### src/rtl/axi_llc_miss_tracker.sv
// Outstanding-miss tracker for the LLC hit/miss stage.
// Per-ID and per-direction counters steer descriptors to the miss path.
module axi_llc_miss_tracker #(
    parameter int unsigned IdWidth        = 6,
    parameter int unsigned UseIdBits      = 2,
    parameter int unsigned CntWidth       = 4,
    parameter int unsigned WCntWidth      = 5,
    parameter int unsigned RCntWidth      = 5,
    parameter bit          WriteOrder     = 1'b1,
    parameter bit          ReadAfterWrite = 1'b0
) (
    input  logic                 clk_i,
    input  logic                 rst_i,
    input  logic                 up_valid_i,
    output logic                 up_ready_o,
    input  logic [IdWidth-1:0]   up_id_i,
    input  logic                 up_rw_i,
    input  logic                 down_valid_i,
    input  logic [IdWidth-1:0]   down_id_i,
    input  logic                 down_rw_i,
    output logic                 to_miss_o,
    output logic                 idle_o,
    output logic                 err_underflow_o,
    output logic [WCntWidth-1:0] w_cnt_o,
    output logic [RCntWidth-1:0] r_cnt_o
);

    localparam int unsigned NoCounters = 2 ** UseIdBits;

    logic [CntWidth-1:0]   r_cnt [NoCounters];
    logic [WCntWidth-1:0]  r_w_cnt;
    logic [RCntWidth-1:0]  r_r_cnt;
    logic                  r_err;

    logic [UseIdBits-1:0]  w_up_idx;
    logic [UseIdBits-1:0]  w_dn_idx;
    logic                  w_up_id_full;
    logic                  w_up_dir_full;
    logic                  w_up_fire;
    logic [NoCounters-1:0] w_id_inc;
    logic [NoCounters-1:0] w_id_dec;
    logic [NoCounters-1:0] w_id_uflow;
    logic [NoCounters-1:0] w_id_busy;
    logic [CntWidth-1:0]   w_cnt_nxt [NoCounters];
    logic                  w_w_inc;
    logic                  w_w_dec;
    logic                  w_r_inc;
    logic                  w_r_dec;
    logic [WCntWidth-1:0]  w_w_nxt;
    logic [RCntWidth-1:0]  w_r_nxt;
    logic                  w_w_uflow;
    logic                  w_r_uflow;
    logic                  w_unused_id;

    // Only the low ID bits select a counter; upper bits alias onto them.
    assign w_up_idx    = up_id_i[UseIdBits-1:0];
    assign w_dn_idx    = down_id_i[UseIdBits-1:0];
    assign w_unused_id = ^{up_id_i, down_id_i};

    // Ready depends on registered counts only, so a same-cycle down
    // cannot create a path from down_* to up_ready_o.
    assign w_up_id_full  = (r_cnt[w_up_idx] == '1);
    assign w_up_dir_full = up_rw_i ? (r_w_cnt == '1) : (r_r_cnt == '1);
    assign up_ready_o    = ~w_up_id_full & ~w_up_dir_full;
    assign w_up_fire     = up_valid_i & up_ready_o;

    // One-hot increment/decrement selects for the per-ID counters.
    always_comb begin
        w_id_inc = '0;
        w_id_dec = '0;
        if (w_up_fire) begin
            w_id_inc[w_up_idx] = 1'b1;
        end
        if (down_valid_i) begin
            w_id_dec[w_dn_idx] = 1'b1;
        end
    end

    // Per-ID next state: net-zero on inc+dec, saturate at 0 on underflow.
    always_comb begin
        for (int i = 0; i < NoCounters; i++) begin
            w_cnt_nxt[i]  = r_cnt[i];
            w_id_uflow[i] = 1'b0;
            if (w_id_inc[i] && !w_id_dec[i]) begin
                w_cnt_nxt[i] = r_cnt[i] + 1'b1;
            end else if (w_id_dec[i] && !w_id_inc[i]) begin
                if (r_cnt[i] == '0) begin
                    w_id_uflow[i] = 1'b1;
                end else begin
                    w_cnt_nxt[i] = r_cnt[i] - 1'b1;
                end
            end
        end
    end

    assign w_w_inc = w_up_fire & up_rw_i;
    assign w_r_inc = w_up_fire & ~up_rw_i;
    assign w_w_dec = down_valid_i & down_rw_i;
    assign w_r_dec = down_valid_i & ~down_rw_i;

    // Write direction counter next state.
    always_comb begin
        w_w_nxt   = r_w_cnt;
        w_w_uflow = 1'b0;
        if (w_w_inc && !w_w_dec) begin
            w_w_nxt = r_w_cnt + 1'b1;
        end else if (w_w_dec && !w_w_inc) begin
            if (r_w_cnt == '0) begin
                w_w_uflow = 1'b1;
            end else begin
                w_w_nxt = r_w_cnt - 1'b1;
            end
        end
    end

    // Read direction counter next state.
    always_comb begin
        w_r_nxt   = r_r_cnt;
        w_r_uflow = 1'b0;
        if (w_r_inc && !w_r_dec) begin
            w_r_nxt = r_r_cnt + 1'b1;
        end else if (w_r_dec && !w_r_inc) begin
            if (r_r_cnt == '0) begin
                w_r_uflow = 1'b1;
            end else begin
                w_r_nxt = r_r_cnt - 1'b1;
            end
        end
    end

    // Register all counters and the sticky underflow flag.
    always_ff @(posedge clk_i) begin
        if (rst_i) begin
            for (int i = 0; i < NoCounters; i++) begin
                r_cnt[i] <= '0;
            end
            r_w_cnt <= '0;
            r_r_cnt <= '0;
            r_err   <= 1'b0;
        end else begin
            for (int i = 0; i < NoCounters; i++) begin
                r_cnt[i] <= w_cnt_nxt[i];
            end
            r_w_cnt <= w_w_nxt;
            r_r_cnt <= w_r_nxt;
            if ((|w_id_uflow) || w_w_uflow || w_r_uflow) begin
                r_err <= 1'b1;
            end
        end
    end

    // Busy map of per-ID counters for the idle indication.
    always_comb begin
        for (int i = 0; i < NoCounters; i++) begin
            w_id_busy[i] = (r_cnt[i] != '0);
        end
    end

    // Miss routing is conservative: registered counts only.
    assign to_miss_o = (r_cnt[w_up_idx] != '0)
                     | (WriteOrder & up_rw_i & (r_w_cnt != '0))
                     | (ReadAfterWrite & ~up_rw_i & (r_w_cnt != '0));

    assign idle_o          = ~(|w_id_busy) & (r_w_cnt == '0) & (r_r_cnt == '0);
    assign err_underflow_o = r_err;
    assign w_cnt_o         = r_w_cnt;
    assign r_cnt_o         = r_r_cnt;

endmodule

### config.mk
export PLATFORM = ihp-sg13g2
export DESIGN_NAME = axi_llc_miss_tracker
export DESIGN_NICKNAME = d
export VERILOG_FILES = /design/src/rtl/axi_llc_miss_tracker.sv
export SDC_FILE = /design/constraint.sdc
export NUM_CORES = 1
export LEC_CHECK = 0
export ABC_AREA = 1
export BUFFER_PORTS_ARGS = -buffer_cell sg13g2_buf_2
export CAP_MARGIN = 15
export CORE_UTILIZATION = 60
export DETAILED_ROUTE_END_ITERATION = 6
export HOLD_SLACK_MARGIN = 0.03
export PLACE_DENSITY = 0.93
export SLEW_MARGIN = 5
export SYNTH_ARGS = -nofsm -noshare
export SYNTH_HDL_FRONTEND = slang
export SYNTH_SLANG_ARGS = --single-unit
### constraint.sdc
create_clock -name clk_i -period 2.3 [get_ports clk_i]
set_input_delay 0.115 -clock clk_i [delete_from_list [all_inputs] [get_ports clk_i]]
set_output_delay 0.115 -clock clk_i [all_outputs]
set_load 0.02 [all_outputs]
==> impl_metrics.json, run 1 <==
{
  "critPathRequiredTime_ps": 2390,
  "drv_slew": 0,
  "crit_type": "register to register",
  "ys_ff_latch": 27,
  "power_density_nw_per_um2": 269,
  "yosysWarningCount": 1,
  "cap_viol_max_count": 0,
  "place_ws_ps": 456,
  "pwr-share-seq": 0.611,
  "port_buffers": 23,
  "tightest_slew_ps": 322,
  "grt_max_degree": 9,
  "netlist_area_um2": 4000,
  "hpwl_um": 5510,
  "dr.pass1.iters": 4,
  "critPathCaptureType": "register",
  "p_sw_mw": 0.307,
  "finalWorstSetupSlack_ps": 555,
  "start_kind": "register",
  "grt_first_pass_wirelength_um": 11500,
  "drive_gt1_frac": 0.134,
  "drv_fanout": 0,
  "root_buffer": "buf_4",
  "antenna_found_initial": 0,
  "pwr-share-comb": 0.237,
  "critPathTopFamily": "simple AND/OR/NAND/NOR gates",
  "routedLengthmetal2_um": 4050,
  "die_height_um": 117,
  "synth-seq-area-share": 0.331,
  "p_int_mw": 0.880,
  "critPathMaxFanout": 8,
  "start_util": 0.621,
  "drc": 0,
  "fin_nets": 406,
  "fp.dieW_um": 117,
  "clkSinkCount": 27,
  "clk_path_buf_depth": 2,
  "ant_nets": 0,
  "yosysTopAreaCell": "dfrbpq_1",
  "fp.coreArea_um2": 6440,
  "power_frac_clock": 0.152,
  "cts_tree": "built",
  "synth_top_cell_area_share": 0.331,
  "min_period_ps": 1750,
  "ctsResizeCount": 0,
  "wl_metal3_um": 2490,
  "hold_buffers": 0,
  "cts.clk_slew.worst_paths_ps": 50,
  "hold_violations": 0,
  "num_tap_cells": 0,
  "setup_tns_ps": 0,
  "relSlewSlack": 0.872,
  "ir_worst_vdd_mv": 1.75,
  "cts_setup_buffers": 0,
  "utilization": 0.686,
  "grt-ovfl-total": 0,
  "syn2layout_area_growth_pct": 10.3,
  "worst_path_most_repeated_cell": "nand2_1",
  "fin_skew_ps": 6.37,
  "htree_levels": 2,
  "period_share": 0.759,
  "max_stage_delay_ps": 270,
  "synth_cells": 332,
  "fin_area_um2": 4410,
  "netSwitchingFraction": 0.259,
  "row_count": 21,
  "ys_types": 30,
  "setup_viol": 0,
  "vias": 2185,
  "crit_chain": "nand2_1 -> nor3_1 -> nand2_1 -> nand2_1 -> nand2_1 -> nand3_1 -> buf_1 -> nor2_1 -> nor2_1 -> nand2b_1 -> nand2_1 -> nor2b_1 -> a21oi_1",
  "clk_latency_ps": 200,
  "cts_buffers": 5,
  "status": "completed",
  "viasPerCell": 5.65,
  "rsz0062_at_grt": "false",
  "max_freq_ghz": 0.573,
  "place_area_um2": 4340,
  "cp_num_buf_inv": 1,
  "final_common_cell": "nand2_1",
  "grt_pass1_vias": 2013,
  "dr_wl_metal4_um": 280,
  "wl_per_cell_um": 17.6,
  "dr.first_iter.drc_count": 107,
  "place.gp.congestion": 0.436,
  "cp_slowest_cell": "dfrbpq_1",
  "synthTopCellsByArea": "dfrbpq_1 (33%), nand2_1 (12%), nand3_1 (7.0%), a21oi_1 (6.1%), inv_1 (5.6%)",
  "hp-class": "input port to register",
  "antenna-diode-count": 0,
  "gr-usage-all-layers": 0.0709,
  "dominantRegCellSynth": "dfrbpq_1",
  "p_leak_nw": 140,
  "cp.arrival_ps": 1830,
  "ios": 32,
  "avgSynthCellArea_um2": 12.1,
  "mostFrequentLayoutCells": "nand2_1 (68), inv_1 (42), nand3_1 (31)",
  "routed_wl_um": 6820,
  "dieArea_um2": 13600
}
logic make-up (layout without fill, tap and decap cells):
group,count (synthesis),count (layout),share of synthesized area
buffers and inverters,47,76,0.0821
DFF,27,27,0.331
xor gates and xnor gates,12,12,0.0435
and+or+nand+nor,189,189,0.408
other,1,27,0.00181
AOI/OAI and AO/OA,56,56,0.134
state kept, by name (all words and copies together) (netlist names):
| name | cells |
|---|---|
| r_cnt | 16 |
| r_cnt_o | 5 |
| w_cnt_o | 5 |
| err_underflow_o | 1 |
synthesized netlist by cell type (5+ instances only):
| master | number |
|---|---|
| a21oi_1 | 27 |
| dfrbpq_1 | 27 |
| inv_1 | 41 |
| nand2_1 | 68 |
| nand2b_1 | 9 |
| nand3_1 | 31 |
| nand4_1 | 5 |
| nor2_1 | 23 |
| nor2_2 | 12 |
| nor2b_1 | 9 |
| nor3_1 | 17 |
| nor4_1 | 5 |
| o21ai_1 | 23 |
| xnor2_1 | 10 |
layout make-up:
type	instances	area (um2)
clock buffer	5	72.6
clock inverter	1	5.44
fill	357	2020
inverter	42	230
multi-input combinational	257	2340
sequential	27	1320
tie	27	196
timing repair buffer	28	245
final timing paths:
path / endpoint / from / slack, ps / depth (start not counted)
worst max-delay path: r_cnt[3][2]$_SDFFE_PP0P_ / w_cnt_o[0]$_SDFFE_PP0P_ / 550 / 13
worst min-delay path: r_cnt_o[1]$_SDFFE_PP0P_ / rst_i / 100 / 2
worst max register to register: r_cnt[3][2]$_SDFFE_PP0P_ / w_cnt_o[0]$_SDFFE_PP0P_ / 550 / 13
worst min register to register: r_cnt[3][3]$_SDFFE_PP0P_ / r_cnt[3][3]$_SDFFE_PP0P_ / 310 / 2
power by group through the flow:
stage          clock network [mW]  logic [mW]  registers (mW)
2_1_floorplan                   0       0.201           0.737
3_5_place_dp                    0       0.277           0.734
4_1_cts                     0.187       0.280           0.725
6_report                    0.181       0.281           0.726
3_3_place_gp                    0       0.267           0.732
5_1_grt                     0.200       0.314           0.731
layer usage:
metal / GRT usage / part of all wire / vias to the layer above
Metal1: - / - / 1196
Metal2: 0.211 / 0.59 / 930
Metal3: 0.0894 / 0.36 / 59
Metal4: 0 / 0.041 / 0
Metal5: 0 / 0 / -
metrics by stage:
step	instances	hold slack (ps)	total power [mW]
2_1_floorplan	358	168	0.939
3_3_place_gp	381	297	0.999
3_5_place_dp	381	297	1.01
4_1_cts	387	95.1	1.19
5_1_grt	387	92.7	1.24
6_report	387	102	1.19
(Power assumes the default switching activity.)
==> run 2, diff against run 1 <==
--- a/config.mk
+++ b/config.mk
@@ -5,13 +5,13 @@
 export SDC_FILE = /design/constraint.sdc
 export NUM_CORES = 1
 export LEC_CHECK = 0
-export ABC_AREA = 1
+export ABC_AREA = 0
 export BUFFER_PORTS_ARGS = -buffer_cell sg13g2_buf_2
 export CAP_MARGIN = 15
-export CORE_UTILIZATION = 60
+export CORE_UTILIZATION = 53
 export DETAILED_ROUTE_END_ITERATION = 6
 export HOLD_SLACK_MARGIN = 0.03
-export PLACE_DENSITY = 0.93
+export PLACE_DENSITY = 0.88
 export SLEW_MARGIN = 5
 export SYNTH_ARGS = -nofsm -noshare
 export SYNTH_HDL_FRONTEND = slang
==> constraint.sdc (replaced) <==
create_clock -name clk_i -period 1.6 [get_ports clk_i]
set_input_delay 0.08 -clock clk_i [delete_from_list [all_inputs] [get_ports clk_i]]
set_output_delay 0.08 -clock clk_i [all_outputs]
set_load 0.02 [all_outputs]
==> run 2 against run 1 <==
Net effect:
- core utilization decreased by 4.4 points
- total power increased by 33%
- clock-buffer cell count unchanged
- sequential share of layout area increased by 1.4 points
- global-route usage decreased by 0.15 points
- non-clock buffer count increased by 18
- synthesized cell count decreased by 29%
- highest routed layer unchanged
==> impl_metrics.json, run 2 <==
{
  "hold_path_depth": 2,
  "critPathRequiredTime_ps": 1520,
  "ant_nets": 0,
  "drv_slew": 0,
  "synth-seq-area-share": 0.357,
  "viasPerCell": 6.24,
  "gr-usage-all-layers": 0.0693,
  "cts_tree": "built",
  "grt_max_degree": 9,
  "synth.most_common_cell": "nor2_1",
  "synth_top_cell_area_share": 0.357,
  "clk_path_buf_depth": 2,
  "fin_nets": 323,
  "largest_reg_flops": 16,
  "cp_num_buf_inv": 2,
  "worst_hold_slack_ps": 40.4,
  "fin_skew_ps": 3.51,
  "grt-ovfl-total": 0,
  "p_leak_nw": 164,
  "cts.clk_slew.worst_paths_ps": 50,
  "cts_buffers": 5,
  "drv_fanout": 0,
  "final_common_cell": "nor2_1",
  "grt_pass1_vias": 1832,
  "status": "completed",
  "mostFrequentLayoutCells": "nor2_1 (29), tiehi (27), dfrbpq_1 (26), buf_2 (23), buf_1 (21)",
  "drive_gt1_frac": 0.112,
  "setup_viol": 0,
  "synth_cells": 236,
  "worst_path_most_repeated_cell": "nor4_1",
  "critPathTopFamily": "simple AND/OR/NAND/NOR gates",
  "dr.pass1.iters": 4,
  "yosysTopAreaCell": "dfrbpq_1",
  "avgSynthCellArea_um2": 15.7,
  "antenna-diode-count": 0,
  "relSlewSlack": 0.838,
  "cp_slowest_cell": "nor4_1",
  "power_density_nw_per_um2": 373,
  "grt_first_pass_wirelength_um": 11300,
  "place.gp.congestion": 0.464,
  "ys_top_cells_by_count": "nor2_1 (29), dfrbpq_1 (27), mux2_1 (20), xnor2_1 (18), and2_1 (16)",
  "finalWorstSetupSlack_ps": 112,
  "ys_ff_latch": 27,
  "die_height_um": 119,
  "htree_levels": 2,
  "critPathCaptureType": "primary output",
  "final_cells": 304,
  "hold_buffers": 0,
  "root_buffer": "buf_4",
  "synthTopCellsByArea": "dfrbpq_1 (36%), mux2_1 (9.8%), xnor2_1 (7.0%), nor2_1 (5.7%), mux4_1 (4.1%)",
  "tightest_slew_ps": 406,
  "clk_latency_ps": 200,
  "ys_types": 29,
  "largest_register": "r_cnt",
  "cap_viol_max_count": 0,
  "dieArea_um2": 14100,
  "vias": 1896,
  "cp.depth": 5,
  "hpwl_um": 5450,
  "dr.first_iter.drc_count": 169,
  "wl_per_cell_um": 22.4,
  "place_inst": 296,
  "yosysWarningCount": 1,
  "period_share": 0.930,
  "syn2layout_area_growth_pct": 14.0,
  "port_buffers": 23,
  "cp.arrival_ps": 1410,
  "critPathMaxFanout": 6,
  "netlist_area_um2": 3710,
  "ir_worst_vdd_mv": 2.98,
  "max_stage_delay_ps": 380,
  "antenna_found_initial": 0,
  "hold_violations": 0,
  "max_freq_ghz": 0.672,
  "min_period_ps": 1490,
  "routed_wl_um": 6800,
  "crit_type": "register to primary output",
  "row_count": 21,
  "drc": 0,
  "dominantRegCellSynth": "dfrbpq_1",
  "crit_chain": "buf_1 -> nor4_1 -> nand3_1 -> nor4_1 -> buf_2",
  "ios": 32,
  "fp.dieW_um": 119,
  "start_util": 0.562,
  "setup_tns_ps": 0,
  "num_tap_cells": 0,
  "place_ws_ps": 115,
  "fp.coreArea_um2": 6590,
  "clkSinkCount": 27,
  "start_kind": "register",
  "hp-class": "input port to register",
  "reg2regPathDepth": 8,
  "total_power_mw": 1.58
}
## run 2: cell types whose count changed in the layout (fill, tap and decap cells not counted), sizes merged, moves of 8 or more
cell   before  now
nor4        5   14
nand3      31    9
xnor2      10   18
mux2        0   20
and2        2   16
inv        43    5
nand2      69   14
nor3       21   11
a21oi      31   11
o21ai      23    6
buf        33   51
## run 2: final timing paths
kind                                 start                       end  slack (ps)
setup / recovery  r_cnt[3][0]$_SDFFE_PP0P_                    idle_o         110
hold / removal                       rst_i  r_cnt[3][3]$_SDFFE_PP0P_          40
setup reg to reg  r_cnt[0][1]$_SDFFE_PP0P_  r_cnt[3][2]$_SDFFE_PP0P_         160
hold reg to reg   r_cnt[3][3]$_SDFFE_PP0P_  r_cnt[3][3]$_SDFFE_PP0P_         360
## run 2: metrics by stage
stage / area, um2 / utilization
6_report: 4230 / 0.641
5_1_grt: 4230 / 0.641
4_1_cts: 4190 / 0.636
3_5_place_dp: 4120 / 0.624
3_3_place_gp: 4120 / 0.624
2_1_floorplan: 3900 / -
## run 2: layout make-up
class	count	area (um2)
multi-input cells	194	2220
clock inverters	1	5.44
tie cells	27	196
flip-flops and latches	27	1320
repair buffers	46	390
inverters	4	21.8
clock buffers	5	72.6
fillers	358	2360
## run 2: worst register-to-register path: stages (launching register included)
cell      delay [ps]
dfrbpq_1         250
mux4_1           210
nand4_1          150
buf_1            120
buf_1            140
a21oi_1          130
nand2_1          110
mux2_1           140
a21oi_1           70
## run 2: per-layer routing
metal	wire length (um)	up-vias	share of wire	global-route usage
Metal5	0	-	0	0
Metal4	231	0	0.034	0.000678
Metal3	2780	56	0.41	0.0977
Metal2	3790	852	0.56	0.191
Metal1	-	988	-	-
## run 2: repair_timing
| item | in CTS | in global routing |
|---|---|---|
| endpoints found under the setup margin | 0 | 10 |
| setup buffers | 0 | 2 |
| resized for setup | 0 | 2 |
## run 2: report_power, final
part | switching [mW] | total [mW] | internal [mW]
clock | 0.141 | 0.259 | 0.118
combinational | 0.185 | 0.338 | 0.153
sequential | 0.0205 | 0.981 | 0.961
## run 2: cell families after synthesis
kind of cell	share of synthesized area
mux	0.139
buf+inv	0.0441
simple gates	0.313
flops	0.357
other cells	0.00196
xor+xnor	0.0744
compound gates	0.0710
==> run 3, diff against run 2 <==
--- a/config.mk
+++ b/config.mk
@@ -6,7 +6,7 @@
 export NUM_CORES = 1
 export LEC_CHECK = 0
 export ABC_AREA = 0
-export BUFFER_PORTS_ARGS = -buffer_cell sg13g2_buf_2
+export BUFFER_PORTS_ARGS = -buffer_cell sg13g2_buf_1
 export CAP_MARGIN = 15
 export CORE_UTILIZATION = 53
 export DETAILED_ROUTE_END_ITERATION = 6
==> run 3 against run 2 <==
Net effect:
- wire length is 3.7% lower
- clock skew rose by 0.75 ps
- die area unchanged
- sequential power is essentially flat
- register-to-register slack lost 20 ps
- non-clock buffer count grew 1
- clock power increased by 2%
- critical path depth fell by 1
- sequential share of layout area increased by 0.20 points
- critical endpoint unchanged
- highest routed layer unchanged
==> impl_metrics.json, run 3 (synthesis gave the netlist of run 2 again) <==
{
  "status": "completed",
  "root_buffer": "buf_4",
  "critPathCaptureType": "primary output",
  "routed_wl_um": 6540,
  "final.fill_count": 364,
  "drive_gt1_frac": 0.0328,
  "wl_per_cell_um": 21.5,
  "grt_pass1_vias": 1784,
  "largest_reg_flops": 16,
  "crit_type": "register to primary output",
  "crit_chain": "nor4_1 -> nand3_1 -> nor4_1 -> buf_1",
  "hold_path_depth": 2,
  "start_kind": "register",
  "cts_tree": "built",
  "p_sw_mw": 0.348,
  "dr.pass1.iters": 4,
  "start_util": 0.562,
  "tightest_slew_ps": 442,
  "viasPerCell": 5.99,
  "setup_viol": 0,
  "setup_tns_ps": 0,
  "vias": 1828,
  "total_power_mw": 1.57,
  "ant_nets": 0,
  "clk_path_buf_depth": 2,
  "reg2regPathDepth": 8,
  "clk_latency_ps": 200,
  "htree_levels": 2,
  "place_area_um2": 4080,
  "dieArea_um2": 14100,
  "ir_worst_vdd_mv": 3.22,
  "cts_buffers": 5,
  "place.gp.congestion": 0.463,
  "critPathRequiredTime_ps": 1520,
  "p_int_mw": 1.22,
  "num_tap_cells": 0,
  "largest_register": "r_cnt",
  "relSlewSlack": 0.824,
  "pwr-share-comb": 0.203,
  "ios": 32,
  "grt_max_degree": 9,
  "critPathMaxFanout": 8,
  "cp.arrival_ps": 1380,
  "drv_slew": 0,
  "power_density_nw_per_um2": 374,
  "fp.coreArea_um2": 6590,
  "min_period_ps": 1460,
  "worst_hold_slack_ps": 92.0,
  "cp_slowest_cell": "nor4_1",
  "place_inst": 297,
  "clkSinkCount": 27,
  "multi_input_area_um2": 2210,
  "final_common_cell": "buf_1",
  "syn2layout_area_growth_pct": 13.2,
  "fin_skew_ps": 4.26,
  "drc": 0,
  "mostFrequentLayoutCells": "buf_1 (44), nor2_1 (29), dfrbpq_1 (27), tiehi (27), mux2_1 (20)",
  "power_frac_clock": 0.169,
  "row_count": 21,
  "fin_area_um2": 4190,
  "worst_path_most_repeated_cell": "nor4_1",
  "hold_violations": 0,
  "rsz0062_at_grt": "false",
  "pwr-share-seq": 0.628,
  "period_share": 0.912,
  "gr-usage-all-layers": 0.0689,
  "hpwl_um": 5210,
  "p_leak_nw": 164,
  "drv_fanout": 0,
  "cts.clk_slew.worst_paths_ps": 50,
  "final_cells": 305,
  "die_height_um": 119,
  "grt_first_pass_wirelength_um": 11100,
  "fin_nets": 324,
  "cap_viol_max_count": 0,
  "max_freq_ghz": 0.685,
  "r2r_slack_ps": 140,
  "max_stage_delay_ps": 410,
  "antenna-diode-count": 0,
  "dr.first_iter.drc_count": 135,
  "seq_area_um2": 1320,
  "antenna_found_initial": 0,
  "grt-ovfl-total": 0,
  "netSwitchingFraction": 0.222,
  "hp-class": "input port to register",
  "fp.dieW_um": 119,
  "port_buffers": 23
}
[run 3: cell types whose count changed in the layout (fill, tap and decap cells not counted), sizes merged]
cell	change
buf	+1
[run 3: what timing repair did]
item	in CTS	in global routing
setup buffers	0	3
setup endpoints to repair	0	6
resized for setup	0	0
hold buffers	0	0
[run 3: worst paths after layout]
check,start,endpoint
worst min-delay path,rst_i,r_cnt[3][3]$_SDFFE_PP0P_
worst min register to register,r_cnt[1][3]$_SDFFE_PP0P_,r_cnt[1][3]$_SDFFE_PP0P_
worst max-delay path,r_cnt[2][0]$_SDFFE_PP0P_,idle_o
worst max register to register,r_cnt[0][1]$_SDFFE_PP0P_,r_cnt[1][2]$_SDFFE_PP0P_
[run 3: metrics by stage]
step | worst slack, ps | util
3_5_place_dp | 105 | 0.619
4_1_cts | 84.8 | 0.631
2_1_floorplan | 240 | -
6_report | 141 | 0.636
3_3_place_gp | 145 | 0.619
5_1_grt | 16.3 | 0.636
[run 3: power groups by stage]
stage                     logic, mW  clock network (mW)  registers [mW]
final                         0.318               0.265           0.984
after CTS                     0.314               0.274           0.983
after floorplan               0.228                   0            1.02
after detailed placement      0.313                   0           0.997
after global routing          0.353               0.302           0.986
after global placement        0.307                   0           0.995
[run 3: area by class of cell]
class	instances	area share
multi-input cells	194	0.528
inverters	4	0.00519
flip-flops and latches	27	0.315
tie cells	27	0.0467
clock inverters	1	0.00130
repair buffers	47	0.0865
clock buffers	5	0.0173
[run 3: layer usage]
| layer | wire [um] | global-route usage |
|---|---|---|
| Metal5 | 0 | 0 |
| Metal4 | 220 | 0 |
| Metal3 | 2560 | 0.0962 |
| Metal2 | 3770 | 0.192 |
[run 3: critical path: cells and delay by family (launching register included)]
kind	cells	cell delay [ps]
buffers and inverters	1	170
flip-flops	1	250
AND/OR/NAND/NOR	3	760
